File: config.mk
export PLATFORM = asap7
export DESIGN_NAME = vram_fetch_flat
export DESIGN_NICKNAME = d
export VERILOG_FILES = /design/src/rtl/vram_fetch_if.sv /design/src/rtl/vram_fetch.sv /design/src/flat_wrapper.sv
export SDC_FILE = /design/constraint.sdc
export NUM_CORES = 1
export LEC_CHECK = 0
export ABC_CLOCK_PERIOD_IN_PS = 300
export BUFFER_PORTS_ARGS = -buffer_cell BUFx2_ASAP7_75t_R
export CAP_MARGIN = 0
export CORE_ASPECT_RATIO = 0.75
export CORE_MARGIN = 1.2
export CORE_UTILIZATION = 45
export CORNER = TC
export DETAILED_ROUTE_END_ITERATION = 8
export HOLD_SLACK_MARGIN = 2.0
export PLACE_DENSITY = 0.7
export SETUP_SLACK_MARGIN = 20.0
export SYNTH_ARGS = -nofsm -noshare
export SYNTH_HDL_FRONTEND = slang
export SYNTH_SLANG_ARGS = --single-unit
export TNS_END_PERCENT = 1
File: constraint.sdc
# times in ps, capacitances in fF
create_clock -name clk -period 300 [get_ports clk]
set_clock_uncertainty 15 [all_clocks]
set_input_delay 15 -clock clk [delete_from_list [all_inputs] [get_ports clk]]
set_output_delay 15 -clock clk [all_outputs]
set_load 1 [all_outputs]
File: src/rtl/vram_fetch_if.sv
`default_nettype none
// ============================================================================
// Module      : vram_fetch_if
// Description : Bundle of the command, VRAM-arbiter and read-stream signals of
//               the vram_fetch initiator.
//               master : the fetch unit (drives busy/done, the VRAM request and
//                        the read stream)
//               slave  : the environment (issues commands, answers requests,
//                        consumes words)
//               Command  : start, start_addr[14:0], word_count[CNT_W-1:0],
//                          busy, done
//               VRAM     : vram_addr[14:0], vram_strobe, vram_ack,
//                          vram_rddata[31:0]
//               Stream   : rd_data[31:0], rd_valid, rd_ready
// Revision    : 1.0 - initial release
// ============================================================================
interface vram_fetch_if #(
    parameter int CNT_W = 8
);
    logic             start;
    logic [14:0]      start_addr;
    logic [CNT_W-1:0] word_count;
    logic             busy;
    logic             done;
    logic [14:0]      vram_addr;
    logic             vram_strobe;
    logic             vram_ack;
    logic [31:0]      vram_rddata;
    logic [31:0]      rd_data;
    logic             rd_valid;
    logic             rd_ready;

    modport master (
        input  start, start_addr, word_count, vram_ack, vram_rddata, rd_ready,
        output busy, done, vram_addr, vram_strobe, rd_data, rd_valid
    );

    modport slave (
        output start, start_addr, word_count, vram_ack, vram_rddata, rd_ready,
        input  busy, done, vram_addr, vram_strobe, rd_data, rd_valid
    );
endinterface
`default_nettype wire

File: src/rtl/vram_fetch.sv
`default_nettype none
// ============================================================================
// Module      : vram_fetch
// Description : Read initiator for one 32-bit port of the VRAM arbiter.
//               A (start_addr, word_count) command is turned into a sequence
//               of strobe/address requests, at most one in flight, and the
//               acked words are collected in a small show-ahead FIFO drained
//               through a valid/ready stream.
//               Ports: clk, rst (synchronous, active high)
//                      bus (vram_fetch_if.master): command, VRAM request and
//                      read-stream signals
//               Parameters: DEPTH (FIFO words, power of two >= 2),
//                           CNT_W (width of word_count)
// Revision    : 1.0 - initial release
// ============================================================================
module vram_fetch #(
    parameter int DEPTH = 4,
    parameter int CNT_W = 8
) (
    input  wire logic        clk,
    input  wire logic        rst,
    vram_fetch_if.master     bus
);

    localparam int AW = $clog2(DEPTH);

    localparam logic [0:0] S_IDLE  = 1'b0;
    localparam logic [0:0] S_FETCH = 1'b1;

    // ------------------------------------------------------------------------
    // State and datapath registers
    // ------------------------------------------------------------------------
    logic [0:0]       r_state;
    logic [0:0]       w_state_nxt;
    logic [14:0]      r_iaddr;
    logic [CNT_W-1:0] r_remaining;
    logic             r_discard;
    logic             r_done;

    logic [31:0]      r_mem [DEPTH];
    logic [AW-1:0]    r_wptr;
    logic [AW-1:0]    r_rptr;
    logic [AW:0]      r_count;

    // ------------------------------------------------------------------------
    // Decoded events
    // ------------------------------------------------------------------------
    logic             w_fetch;
    logic             w_zero_cmd;
    logic             w_restart;
    logic             w_ack_acc;
    logic             w_last;
    logic             w_push;
    logic             w_pop;
    logic [CNT_W-1:0] w_rem_after;
    logic [AW+1:0]    w_occ_ack;

    assign w_fetch    = (r_state == S_FETCH);
    assign w_zero_cmd = bus.start && (bus.word_count == '0);
    assign w_restart  = bus.start && w_fetch;

    // An ack is only taken while fetching, outside the one-cycle discard
    // window and not in a cycle where a new command replaces the old one.
    assign w_ack_acc  = w_fetch && bus.vram_ack && !r_discard && !bus.start;
    assign w_last     = w_ack_acc && (r_remaining == CNT_W'(1));

    assign w_push     = w_ack_acc;
    // A restart flushes the FIFO, so a pop in that cycle is meaningless.
    assign w_pop      = (r_count != '0) && bus.rd_ready && !w_restart;

    assign w_rem_after = r_remaining - CNT_W'(w_ack_acc);

    // Occupancy check counts the raw ack (even one about to be discarded) and
    // ignores a concurrent pop: conservative, and it keeps the request path
    // free of the consumer's ready.
    assign w_occ_ack  = {1'b0, r_count} + {{(AW+1){1'b0}}, bus.vram_ack};

    // ------------------------------------------------------------------------
    // FSM: state register
    // ------------------------------------------------------------------------
    always_ff @(posedge clk) begin
        if (rst) begin
            r_state <= S_IDLE;
        end else begin
            r_state <= w_state_nxt;
        end
    end

    // ------------------------------------------------------------------------
    // FSM: next state
    // ------------------------------------------------------------------------
    always_comb begin
        w_state_nxt = r_state;
        case (r_state)
            S_IDLE: begin
                if (bus.start && !w_zero_cmd) begin
                    w_state_nxt = S_FETCH;
                end
            end
            S_FETCH: begin
                if (bus.start) begin
                    // A restart with a zero count aborts and goes idle.
                    w_state_nxt = w_zero_cmd ? S_IDLE : S_FETCH;
                end else if (w_last) begin
                    w_state_nxt = S_IDLE;
                end
            end
            default: w_state_nxt = S_IDLE;
        endcase
    end

    // ------------------------------------------------------------------------
    // FSM: outputs
    // ------------------------------------------------------------------------
    always_comb begin
        bus.busy        = 1'b0;
        bus.done        = r_done;
        bus.vram_strobe = 1'b0;
        // Look-ahead address: when this cycle's ack is taken, the request for
        // the following word goes out immediately, sustaining one word/clock.
        bus.vram_addr   = r_iaddr + 15'(w_ack_acc);
        if (w_fetch) begin
            bus.busy        = 1'b1;
            bus.vram_strobe = (w_rem_after != '0) &&
                              (w_occ_ack < (AW+2)'(DEPTH));
        end
    end

    // ------------------------------------------------------------------------
    // Command registers
    // ------------------------------------------------------------------------
    always_ff @(posedge clk) begin
        if (rst) begin
            r_iaddr     <= '0;
            r_remaining <= '0;
            r_discard   <= 1'b1;
            r_done      <= 1'b0;
        end else begin
            r_done    <= w_zero_cmd || w_last;
            // An ack in the cycle after a restart answers a request of the
            // aborted command and must be dropped.
            r_discard <= w_restart;
            if (bus.start) begin
                r_iaddr     <= bus.start_addr;
                r_remaining <= bus.word_count;
            end else if (w_ack_acc) begin
                r_iaddr     <= r_iaddr + 15'd1;
                r_remaining <= r_remaining - CNT_W'(1);
            end
        end
    end

    // ------------------------------------------------------------------------
    // Show-ahead FIFO
    // ------------------------------------------------------------------------
    always_ff @(posedge clk) begin
        if (w_push) begin
            r_mem[r_wptr] <= bus.vram_rddata;
        end
    end

    always_ff @(posedge clk) begin
        if (rst || w_restart) begin
            r_wptr  <= '0;
            r_rptr  <= '0;
            r_count <= '0;
        end else begin
            if (w_push) begin
                r_wptr <= r_wptr + AW'(1);
            end
            if (w_pop) begin
                r_rptr <= r_rptr + AW'(1);
            end
            case ({w_push, w_pop})
                2'b10:   r_count <= r_count + (AW+1)'(1);
                2'b01:   r_count <= r_count - (AW+1)'(1);
                default: r_count <= r_count;
            endcase
        end
    end

    assign bus.rd_valid = (r_count != '0);
    assign bus.rd_data  = r_mem[r_rptr];

    // The strobe rule must never let a word land in a full FIFO.
    always_ff @(posedge clk) begin
        if (!rst && w_push && !w_pop) begin
            assert (r_count < (AW+1)'(DEPTH));
        end
    end

endmodule
`default_nettype wire

File: src/flat_wrapper.sv
// flat-port wrapper written by rule: the top's interface ports become plain ports
module vram_fetch_flat 
#(
    parameter int DEPTH = 4,
    parameter int CNT_W = 8
)
  (clk, rst, bus_start, bus_start_addr, bus_word_count, bus_vram_ack, bus_vram_rddata, bus_rd_ready, bus_busy, bus_done, bus_vram_addr, bus_vram_strobe, bus_rd_data, bus_rd_valid);
  vram_fetch_if #(.CNT_W(CNT_W)) bus_i ();
  input  wire logic clk;
  input  wire logic rst;
  input wire logic [$bits(bus_i.start)-1:0] bus_start;
  input wire logic [$bits(bus_i.start_addr)-1:0] bus_start_addr;
  input wire logic [$bits(bus_i.word_count)-1:0] bus_word_count;
  input wire logic [$bits(bus_i.vram_ack)-1:0] bus_vram_ack;
  input wire logic [$bits(bus_i.vram_rddata)-1:0] bus_vram_rddata;
  input wire logic [$bits(bus_i.rd_ready)-1:0] bus_rd_ready;
  output wire logic [$bits(bus_i.busy)-1:0] bus_busy;
  output wire logic [$bits(bus_i.done)-1:0] bus_done;
  output wire logic [$bits(bus_i.vram_addr)-1:0] bus_vram_addr;
  output wire logic [$bits(bus_i.vram_strobe)-1:0] bus_vram_strobe;
  output wire logic [$bits(bus_i.rd_data)-1:0] bus_rd_data;
  output wire logic [$bits(bus_i.rd_valid)-1:0] bus_rd_valid;
  assign bus_i.start = bus_start;
  assign bus_i.start_addr = bus_start_addr;
  assign bus_i.word_count = bus_word_count;
  assign bus_i.vram_ack = bus_vram_ack;
  assign bus_i.vram_rddata = bus_vram_rddata;
  assign bus_i.rd_ready = bus_rd_ready;
  assign bus_busy = bus_i.busy;
  assign bus_done = bus_i.done;
  assign bus_vram_addr = bus_i.vram_addr;
  assign bus_vram_strobe = bus_i.vram_strobe;
  assign bus_rd_data = bus_i.rd_data;
  assign bus_rd_valid = bus_i.rd_valid;
  vram_fetch #(.DEPTH(DEPTH), .CNT_W(CNT_W)) u_core (.clk(clk), .rst(rst), .bus(bus_i));
endmodule
# [Yosys cells after proc, flatten, opt, wreduce, memory -nomap -nowiden]
# Memory sizes are Yosys's and may differ from the RTL's. A register that Yosys moved wholly into a read port is not among the register bits.
# Index checks and enable logic that the tools add are counted.
[totals] reg_bits=33 mem_bits_rw=128 input_bits=60 out_inout_bits=51 word_cells=60 n_memories=1
[memory_table] name="u_core.r_mem" words=4 word_bits=32 read_ports=1 rd_clocked_by_memory_dff=1 write_ports=1 line="vram_fetch.sv:40" rtl="logic [31:0] r_mem [DEPTH];"
[classes] add_sub_neg=9 n_lt_le_gt_ge=1 n_eq_ne=3 muxes=16 n_bitwise=1 reduce_logical=21
[op_table] operator="$mux 15" count=2
[op_table] operator="$mux 8" count=2
[op_table] operator="$add 15x1->15" count=1
[op_table] operator="$add 15x1->15 const B" count=1
[op_table] operator="$logic_and 1x1->1" count=10
[op_table] operator="$eq 8x1->1 const B" count=1
[op_table] operator="$logic_not 8->1" count=1
[op_table] operator="$mux 1" count=8
[op_table] operator="$reduce_bool 8->1" count=1
[op_table] operator="$sub 8x1->8" count=1
[op_table] operator="$sub 8x1->8 const B" count=1
[op_table] operator="$pmux 3 s2" count=1
[op_table] operator="$add 2x1->2 const B" count=2
[op_table] operator="$add 3x1->4" count=1
[op_table] operator="$logic_not 1->1" count=4
[op_table] operator="$lt 4x3->1 const B" count=1
[op_table] operator="$mux 2" count=2
[op_table] operator="$reduce_bool 2->1" count=2
[op_table] operator="$add 3x1->3 const B" count=1
[op_table] operator="$reduce_bool 3->1" count=1
[op_table] operator="$sub 3x1->3 const B" count=1
[op_table] operator="$eq 2x1->1 const B" count=1
[op_table] operator="$eq 2x2->1 const B" count=1
[op_table] operator="$logic_or 1x1->1" count=2
[op_table] operator="2 further kinds" count=2

# [Longest topological paths before layout]
# Gate-level depths: netlist (run 1).
[depth] word_depth=7 mapped_depth=8 mapped_depth_nobuf=5

# [Worst setup path before layout (run 1)]
# Ideal clock, no wire load.
[synth_timing] kind="flip-flop to flip-flop" startpoint="reg u_core.r_iaddr[4]" endpoint="reg u_core.r_iaddr[7]" setup_time_ps=20.4 arrival_time_ps=280.4 required_time_ps=264.6 path_slack_ps=-15.7 stages_incl_launch_ff=7 n_path_buf=1 period_less_slack_ps=315.7 path_cell_list="DFFHQNx1 -> OR5x1 -> BUFx3 -> OR5x1 -> OR3x1 -> NAND2x1 -> AO32x2"
[synth_between] elab_chain_len=3
[synth_lines] item="start, declared" line="vram_fetch.sv:35" rtl="logic [14:0] r_iaddr;"
[synth_lines] item="start signal, assigned" line="vram_fetch.sv:144" rtl="r_iaddr <= bus.start_addr;"
[synth_lines] item="start signal, assigned" line="vram_fetch.sv:147" rtl="r_iaddr <= r_iaddr + 15'd1;"
[synth_lines] item="$add 15x1->15" line="vram_fetch.sv:147"
[synth_lines] item="$mux 15" line="vram_fetch.sv:146" rtl="end else if (w_ack_acc) begin"
[synth_lines] item="$mux 15" line="vram_fetch.sv:143" rtl="if (bus.start) begin"
# No other way between the ends. The select of a mux whose other input is x is not followed.
# A chain may end at the register's enable or synchronous reset.

# [Worst setup path in the final report (run 1)]
[layout_timing] startpoint="reg u_core.r_iaddr[0]" endpoint="out bus_vram_addr[7]"
[layout_between] elab_chain_len=1
[layout_lines] item="$add 15x1->15" line="vram_fetch.sv:121" rtl="bus.vram_addr = r_iaddr + 15'(w_ack_acc);"
[layout_lines] item="end, declared" line="flat_wrapper.sv:19" rtl="output wire logic [$bits(bus_i.vram_addr)-1:0] bus_vram_addr;"
# No other way between the ends.

==> impl_metrics.yaml, run 1 <==
status:
  status: "finished, violations left"
  violations: "negative setup slack"
timing:
  slew_headroom_pct: 69.9
  fin_crit_ps: 377
  rsz0062_at_grt: "yes"
  min_period_over_period_pct: 126
  worst_slack_ps: -77.4
  slew_viol_final: 0
  setup_viol: 48
  worst_slew_pin_slew_ps: 96.2
  fmax_mhz: 2650
  timing.hold.ws_ps: 6.84
  hold_viol: 0
  tns_ps: -2010
yosys:
  ys_seq_area_share_pct: 41.9
  synth.distinct_cells: 31
  async_reset_ff_share_pct: 0
  ys.flop_type: "DFFHQNx1"
  netlist_instances: 916
  ys_seq_elements: 163
  synth.avg_cell_area_um2: 0.124
  synth.net_count: 976
  ys_warn_count: 1
  synth_area_um2: 114
route:
  ant_nets: 0
  wl_um: 2320
  drt_iter0_markers: 226
  vias: 8866
  vias_per_cell: 6.54
  wire_per_inst_um: 1.71
  firstDrtPassIters: 4
  drc: 0
critical_path:
  crit_required_ps: 270
  crit_type: "register to primary output"
  arrival_ps: 347
  r2r_start: "u_core.r_iaddr[0]$_SDFFE_PP0P_"
  crit_family: "simple AND/OR/NAND/NOR gates"
  crit_path_end_kind: "primary output"
  crit_fanout: 4
  slowest_delay_ps: 57
  r2r_slack_ps: 14
  reg2reg_depth: 6
  cp_slowest_cell: "DFFHQNx1"
  crit_path_frequent_cell: "OR5x1"
  timing.rr.end: "u_core.r_iaddr[8]$_SDFFE_PP0P_"
  cp_cell_sequence: "OR5x1 > OR5x1 > OR3x1 > NAND2x1 > AND2x2 > BUFx3"
  crit_buf_inv: 1
  crit_path_start_kind: "register"
cts:
  path_clk_slew_ps: 19
  clk_latency_ps: 85
  ctsHtreeMaxLevel: 4
  cts_buffer_depth: 2
  numCtsBuffers: 17
  root_buffer: "BUFx4"
  cts.sinks: 163
  cts_tree: "built"
power_and_ir_drop:
  intPower_mw: 1.34
  p_leak_nw: 139
  power_frac_comb_pct: 23.2
  p_sw_mw: 0.459
  pwr-share-seq_pct: 43.2
  vdd_drop_max_uv: 3870
  p_per_area_nw_per_um2: 12300
  clkPwrFrac_pct: 33.6
  sw_frac_of_total_pct: 25.5
floorplan:
  initial_core_util_pct: 46.1
  core_um2: 246
  die-area_um2: 335
  die_w_um: 20.7
  die_y_um: 16.2
  std_cell_rows: 50
  ios: 111
run:
  cap_viol_max_count: 0
final_layout:
  stdcell_count: 1355
  syn2layout_area_growth_pct: 28.6
  antennaDiodeCount: 0
  fin_area_um2: 146
  nets: 1302
  drive_gt1_share_pct: 40.3
placed_design:
  pre_cts_slack_ps: 6.38
  placed_cells: 1101
  port_buffers: 110
  place_area_um2: 123
  gp_congestion: 0.553
  dpl.hpwl_um: 1430
global_routing:
  grt_pass1_wl_um: 3770
  grt_max_degree: 47
  gr-total-overflow: 0
  grt_util_all_layers_pct: 8.46
  grt_pass1_vias: 8287
worst_hold_path:
  holdCritStartpoint: "bus_word_count[2]"
  holdPathEnd: "u_core.r_remaining[2]$_SDFFE_PP0P_"
  timing.hold.worst_path_depth: 6
  hold_path_class: "input pin to register"
==> per-stage QoR <==
stage	utilization [%]	power, mW
5_1_grt	59.3	1.86
3_3_place_gp	50.1	1.17
4_1_cts	59.1	1.81
2_1_floorplan	-	1.06
6_report	59.3	1.80
3_5_place_dp	50.1	1.17
==> flip-flops by register name, summed over array words and instances, names as in the netlist, named ones only <==
name                cells
u_core.r_discard        1
u_core.r_iaddr         15
u_core.r_rptr           2
u_core.bus.done         1
u_core.r_state          1
u_core.r_mem          128
u_core.r_count          3
u_core.r_wptr           2
u_core.r_remaining      8
==> metal layers <==
layer | wire length [um] | global-route usage, % | share of wire [%]
M2 | 963 | 19.9 | 42
M7 | 0 | 0 | 0
M4 | 211 | 2.68 | 9.1
M3 | 1060 | 16.2 | 46
M6 | 0 | 0 | 0
M5 | 85 | 2.59 | 3.7
==> cell families after synthesis <==
group           synth area share, %
xor+xnor                       2.12
compound gates                 24.5
buf+inv                        8.02
flops                          41.9
simple gates                   23.5
==> worst min-delay path, stage by stage <==
cell,delay (ps)
BUFx2,15
BUFx2,18
BUFx2,17
AO22x1,19
BUFx2,17
OA21x2,22
==> cells in the final DEF (no fill, tap or decap), types with 6 or more instances in the layout <==
| cell | n |
|---|---|
| BUFx6f | 8 |
| DFFHQNx1 | 162 |
| AO21x1 | 200 |
| AND3x1 | 15 |
| AO32x1 | 6 |
| BUFx10 | 26 |
| OR3x1 | 16 |
| NAND2x1 | 42 |
| OAI21x1 | 8 |
| AOI21x1 | 9 |
| OA211x2 | 36 |
| OR4x1 | 9 |
| NOR2x1 | 174 |
| BUFx3 | 32 |
| AND2x2 | 25 |
| INVx1 | 86 |
| OA21x2 | 18 |
| XNOR2x2 | 12 |
| BUFx2 | 325 |
==> repair_timing <==
item                       CTS  global route
resized for setup           16            13
setup buffers                2             0
setup endpoints to repair   51           130
hold endpoints to repair   163             1
hold buffers               219             1
pin swaps                   16             5
==> cell usage after synthesis, types with 5 or more instances <==
| cell | n | area share [%] |
|---|---|---|
| BUFx3 | 11 | 0.85 |
| OAI21x1 | 8 | 0.82 |
| OA21x2 | 18 | 1.6 |
| BUFx2 | 45 | 2.9 |
| OR4x1 | 10 | 0.90 |
| AND2x2 | 25 | 1.9 |
| NAND2x1 | 42 | 3.2 |
| AO21x1 | 200 | 15 |
| OA211x2 | 36 | 3.7 |
| XNOR2x2 | 12 | 1.7 |
| INVx1 | 86 | 3.3 |
| BUFx6f | 6 | 0.77 |
| OR3x1 | 16 | 1.2 |
| AO32x1 | 6 | 0.62 |
| AND3x1 | 16 | 1.2 |
| AO221x1 | 5 | 0.64 |
| NOR2x1 | 174 | 13 |
| AOI21x1 | 9 | 0.92 |
| DFFHQNx1 | 163 | 42 |
| AND4x1 | 5 | 0.45 |
==> layout make-up <==
cell class / count / area (um^2)
fill: 1248 / 100
multi-input combinational: 602 / 57.1
sequential: 163 / 47.6
timing repair buffer: 370 / 29.1
clock buffer: 24 / 4.87
inverter: 88 / 3.88
tap: 100 / 2.92
clock inverter: 8 / 0.729
==> power by group through the flow <==
| stage | combinational (mW) | sequential, mW | clock [mW] |
|---|---|---|---|
| after floorplan | 0.259 | 0.798 | 0 |
| after global placement | 0.366 | 0.800 | 0 |
| after detailed placement | 0.367 | 0.800 | 0 |
| after CTS | 0.418 | 0.779 | 0.614 |
| after global routing | 0.441 | 0.781 | 0.633 |
| final | 0.417 | 0.779 | 0.606 |
==> worst max-delay path by stage <==
stage	start	endpoint	slack (ps)	cells past startpoint
detailed placement	u_core.r_iaddr[3]$_SDFFE_PP0P_	bus_vram_addr[7]	6	6
floorplan	u_core.r_iaddr[4]$_SDFFE_PP0P_	u_core.r_iaddr[7]$_SDFFE_PP0P_	-11	6
finish	u_core.r_iaddr[0]$_SDFFE_PP0P_	bus_vram_addr[7]	-77	6
CTS	u_core.r_iaddr[0]$_SDFFE_PP0P_	bus_vram_addr[7]	-78	6
global route	u_core.r_iaddr[0]$_SDFFE_PP0P_	bus_vram_addr[7]	-92	6
global placement	u_core.r_iaddr[3]$_SDFFE_PP0P_	bus_vram_addr[7]	10	6
Note: power is estimated with default switching activity, not from simulation.
==> inputs of run 2 (changes only) <==
ABC_CLOCK_PERIOD_IN_PS = 490   (was 300)
PLACE_DENSITY = 0.67   (was 0.7)
clock period = 490 ps   (was 300 ps; I/O delays follow)
==> run 2 against run 1 <==
Final cell count is 0.89% lower. Largest power group unchanged. Combinational power is 39% lower. Setup slack better by 120 ps. Register-to-register slack better by 88 ps. Clock-buffer cell count is 1 higher. Hold slack worse by 0.20 ps. The run now ends clean. Die area stayed put. Largest cell class unchanged.
==> impl_metrics.yaml, run 2 (same netlist as run 1, synthesis figures left out) <==
power_and_ir_drop:
  p_per_area_nw_per_um2: 8080
  p_sw_mw: 0.291
  power_frac_comb_pct: 21.6
  clkPwrFrac_pct: 37.5
  p_total_mw: 1.17
  p_leak_nw: 135
  sw_frac_of_total_pct: 24.8
  intPower_mw: 0.880
  vdd_drop_max_uv: 3560
  pwr-share-seq_pct: 40.9
route:
  vias: 8732
  firstDrtPassIters: 4
  drt_iter0_markers: 211
  drc: 0
  ant_nets: 0
  wire_per_inst_um: 1.68
  vias_per_cell: 6.50
  wl_um: 2250
floorplan:
  core_um2: 246
  std_cell_rows: 50
  ios: 111
  initial_core_util_pct: 46.1
  die_w_um: 20.7
  die_y_um: 16.2
  die-area_um2: 335
placed_design:
  dpl.hpwl_um: 1340
  place_area_um2: 120
  placed_cells: 1072
  gp_congestion: 0.538
  port_buffers: 110
timing:
  tns_ps: 0
  setup_viol: 0
  slew_headroom_pct: 34.3
  rsz0062_at_grt: "no"
  fin_crit_ps: 448
  min_period_over_period_pct: 91.4
  hold_viol: 0
  fmax_mhz: 2230
  slew_viol_final: 0
  worst_slew_pin_slew_ps: 210
final_layout:
  final_common_cell: "BUFx2"
  largest_register_ffs: 128
  top_register: "u_core.r_mem"
  final_cell_mix: "BUFx2 (349), AO21x1 (200), NOR2x1 (174)"
  antennaDiodeCount: 0
  largestRegisters: "u_core.r_mem (128), u_core.r_iaddr (15), u_core.r_remaining (8)"
  nets: 1290
  fin_area_um2: 145
  syn2layout_area_growth_pct: 27.6
  drive_gt1_share_pct: 39.6
  stdcell_count: 1343
global_routing:
  grt_pass1_wl_um: 3620
  gr-total-overflow: 0
  grt_util_all_layers_pct: 8.17
  grt_max_degree: 67
  grt_pass1_vias: 8037
critical_path:
  crit_type: "register to primary output"
  r2r_slack_ps: 101
  crit_path_end_kind: "primary output"
  crit_required_ps: 451
  crit_fanout: 8
  crit_path_start_kind: "register"
  timing.rr.end: "u_core.r_mem[2][26]$_DFFE_PP_"
  crit_path_start: "u_core.r_iaddr[1]$_SDFFE_PP0P_"
  arrival_ps: 408
  r2r_start: "u_core.r_state$_SDFF_PP0_"
  reg2reg_depth: 7
  endpoint: "bus_vram_addr[7]"
worst_hold_path:
  hold_path_class: "input pin to register"
  timing.hold.worst_path_depth: 3
cts:
  ctsHtreeMaxLevel: 4
  cts.sinks: 163
  numCtsBuffers: 17
  cts_buffer_depth: 2
  cts_resized: 0
  root_buffer: "BUFx4"
  path_clk_slew_ps: 18
  clk_latency_ps: 87
  cts_tree: "built"
run:
  cap_viol_max_count: 0
status:
  status: "finished, final reports clean"
==> run 2: cell type report <==
| cell class | instances | area, um^2 |
|---|---|---|
| Fill cell | 1284 | 102 |
| Multi-Input combinational cell | 602 | 56.9 |
| Sequential cell | 163 | 47.6 |
| Timing Repair Buffer | 358 | 26.6 |
| Clock buffer | 25 | 6.08 |
| Inverter | 88 | 3.88 |
| Tap cell | 100 | 2.92 |
| Clock inverter | 7 | 0.933 |
==> run 2: how the worst min path moves through the flow <==
stage                                 start                                 end  slack, ps
final                             bus_start  u_core.r_remaining[4]$_SDFFE_PP0P_          7
after floorplan           bus_start_addr[4]      u_core.r_iaddr[4]$_SDFFE_PP0P_         17
after global routing              bus_start  u_core.r_remaining[4]$_SDFFE_PP0P_          4
after global placement    bus_start_addr[4]      u_core.r_iaddr[4]$_SDFFE_PP0P_         36
after CTS                 bus_start_addr[6]      u_core.r_iaddr[6]$_SDFFE_PP0P_        -30
after detailed placement  bus_start_addr[4]      u_core.r_iaddr[4]$_SDFFE_PP0P_         36
==> run 2: routing by layer <==
layer / wire, um / global-route usage (%)
M2: 962 / 19.2
M3: 1010 / 15.4
M4: 199 / 3.06
M5: 84 / 2.23
M6: 0 / 0
M7: 0 / 0
==> run 2: power by group through the flow <==
stage | Combinational, mW | Sequential, mW | Clock [mW]
5_1_grt | 0.268 | 0.480 | 0.455
3_3_place_gp | 0.219 | 0.492 | 0
3_5_place_dp | 0.220 | 0.492 | 0
2_1_floorplan | 0.159 | 0.488 | 0
6_report | 0.253 | 0.478 | 0.439
4_1_cts | 0.252 | 0.479 | 0.443
==> run 2: repair_timing <==
action	in CTS	in global routing
hold endpoints to repair	163	13
hold buffers	222	17
setup buffers	0	0
==> run 2: per-stage QoR <==
stage | setup WS [ps] | hold slack, ps | utilization (%)
floorplan | 174 | 16.8 | -
global placement | 126 | 36.5 | 48.9
detailed placement | 121 | 36.5 | 48.9
CTS | 40.7 | -30.4 | 58.3
global route | 25.1 | 4.43 | 58.8
finish | 42.4 | 6.64 | 58.8
==> run 2: critical path, cell delays in order, from the launching register on <==
cell      delay (ps)
DFFHQNx1          73
OR5x1             75
OR5x1             75
OR3x1             40
NAND2x1           16
AND2x2            22
BUFx2             18
==> inputs of run 3 (changes only) <==
CELL_PAD_IN_SITES_DETAIL_PLACEMENT = 2   (was not set)
CELL_PAD_IN_SITES_GLOBAL_PLACEMENT = 2   (was not set)
CORE_UTILIZATION = 41   (was 45)
PLACE_DENSITY = 0.88   (was 0.67)
==> run 3 against run 2 <==
Core utilization decreased by 5.2 points. Clock-buffer cell count unchanged. Register-to-register slack got worse by 29 ps. Largest power group unchanged. Design area decreased by 0.47%. Die area increased by 8.4%. Non-clock buffer count unchanged. Global-route usage increased by 3.2 points. Setup slack got worse by 9.4 ps.
==> impl_metrics.yaml, run 3 (same netlist as run 1, synthesis figures left out) <==
worst_hold_path:
  timing.hold.worst_path_depth: 5
  holdPathEnd: "u_core.r_count[1]$_SDFFE_PP0P_"
  holdCritStartpoint: "bus_vram_ack"
  hold_path_class: "input pin to register"
route:
  ant_nets: 0
  wl_um: 3590
  firstDrtPassIters: 4
  drt_iter0_markers: 160
  vias: 9687
  vias_per_cell: 7.19
  drc: 0
  wire_per_inst_um: 2.67
critical_path:
  crit_fanout: 8
  cp_slowest_cell: "OR5x1"
  crit_family: "simple AND/OR/NAND/NOR gates"
  timing.rr.end: "u_core.r_mem[3][26]$_DFFE_PP_"
  crit_required_ps: 451
  crit_path_end_kind: "primary output"
  crit_path_start: "u_core.r_iaddr[4]$_SDFFE_PP0P_"
  crit_path_frequent_cell: "OR5x1"
  r2r_slack_ps: 72
  reg2reg_depth: 7
  crit_buf_inv: 1
  arrival_ps: 418
  cp_cell_sequence: "OR5x1 > OR5x1 > OR3x1 > NAND2x1 > AND2x2 > BUFx2"
  crit_type: "register to primary output"
  slowest_delay_ps: 80
  crit_path_start_kind: "register"
  r2r_start: "u_core.r_state$_SDFF_PP0_"
timing:
  fmax_mhz: 2190
  hold_viol: 0
  worst_slew_pin_slew_ps: 231
  setup_viol: 0
  rsz0062_at_grt: "no"
  fin_crit_ps: 457
  tns_ps: 0
  slew_viol_final: 0
  min_period_over_period_pct: 93.3
  slew_headroom_pct: 27.7
floorplan:
  die_y_um: 16.8
  ios: 111
  die_w_um: 21.6
  initial_core_util_pct: 42.2
  core_um2: 269
  std_cell_rows: 52
  die-area_um2: 363
cts:
  root_buffer: "BUFx4"
  post_cts.repair.setup_buffers: 0
  clk_latency_ps: 87
  hold_buffers: 224
  cts_buffer_depth: 2
  path_clk_slew_ps: 18
  numCtsBuffers: 17
  cts_tree: "built"
  ctsHtreeMaxLevel: 4
  cts_resized: 0
  cts.sinks: 163
global_routing:
  grt_util_all_layers_pct: 11.3
  grt_pass1_wl_um: 5220
  gr-total-overflow: 0
  grt_pass1_vias: 9680
  grt_max_degree: 66
status:
  status: "finished, final reports clean"
final_layout:
  final_cell_mix: "BUFx2 (348), AO21x1 (200), NOR2x1 (174)"
  drive_gt1_share_pct: 39.6
  largestRegisters: "u_core.r_mem (128), u_core.r_iaddr (15), u_core.r_remaining (8)"
  syn2layout_area_growth_pct: 27.0
  nets: 1290
  top_register: "u_core.r_mem"
  largest_register_ffs: 128
  fin_util_pct: 53.6
  final_common_cell: "BUFx2"
  antennaDiodeCount: 0
placed_design:
  gp_congestion: 0.531
  port_buffers: 110
  dpl.hpwl_um: 1620
power_and_ir_drop:
  sw_frac_of_total_pct: 26.5
  p_per_area_nw_per_um2: 8120
  intPower_mw: 0.861
  pwr-share-seq_pct: 41.1
  clkPwrFrac_pct: 35.7
  vdd_drop_max_uv: 2640
  p_sw_mw: 0.310
  p_leak_nw: 133
  power_frac_comb_pct: 23.2
run:
  cap_viol_max_count: 0
## run 3: cell count changes in the layout (fill, tap and decap cells not counted), sizes merged
| cell | change |
|---|---|
| CKINVDC | -1 |
| INV | +1 |
## run 3: power by group through the flow
stage	Combinational [mW]	Sequential [mW]	Clock (mW)
3_3_place_gp	0.220	0.492	0
5_1_grt	0.286	0.483	0.430
2_1_floorplan	0.159	0.488	0
3_5_place_dp	0.223	0.493	0
6_report	0.272	0.482	0.418
4_1_cts	0.260	0.480	0.414
## run 3: worst max-delay path by stage
| stage | slack [ps] | to | cells past startpoint |
|---|---|---|---|
| after floorplan | 174 | u_core.r_iaddr[7]$_SDFFE_PP0P_ | 6 |
| after global placement | 135 | u_core.r_mem[2][7]$_DFFE_PP_ | 5 |
| after detailed placement | 131 | u_core.r_mem[2][7]$_DFFE_PP_ | 6 |
| after CTS | 48 | bus_vram_addr[7] | 6 |
| after global routing | 24 | bus_vram_addr[7] | 6 |
| final | 33 | bus_vram_addr[7] | 6 |
## run 3: final cells by class
class | instances | area (um^2)
Clock buffer | 25 | 5.70
Clock inverter | 7 | 0.554
Multi-Input combinational cell | 602 | 56.9
Inverter | 88 | 3.88
Tap cell | 104 | 3.03
Fill cell | 1867 | 125
Sequential cell | 163 | 47.6
Timing Repair Buffer | 358 | 26.5
## run 3: metal layers
metal / vias to the layer above / routed length [um] / GRT usage (%)
M1: 3675 / - / -
M2: 5454 / 1370 / 23.5
M3: 446 / 1910 / 25.8
M4: 108 / 213 / 2.71
M5: 2 / 93 / 2.43
M6: 2 / 0 / 0
M7: - / 2 / 0
## run 3: metrics by stage
stage               std cells  power (mW)  worst slack (ps)  cell area [um^2]  hold slack [ps]
floorplan                 916       0.647               174               114             16.8
detailed placement       1077       0.715               131               121             37.2
finish                   1347        1.17              33.0               144             5.47
CTS                      1333        1.15              47.9               143            -25.6
global placement         1077       0.712               135               121             36.4
global route             1347        1.20              23.9               144            0.714
## run 3: tightest hold or removal path, delay by kind of cell
family	cells	cell delay, ps
AND/OR/NAND/NOR	1	31
buffers and inverters	2	38
AO/OA/AOI/OAI	2	27
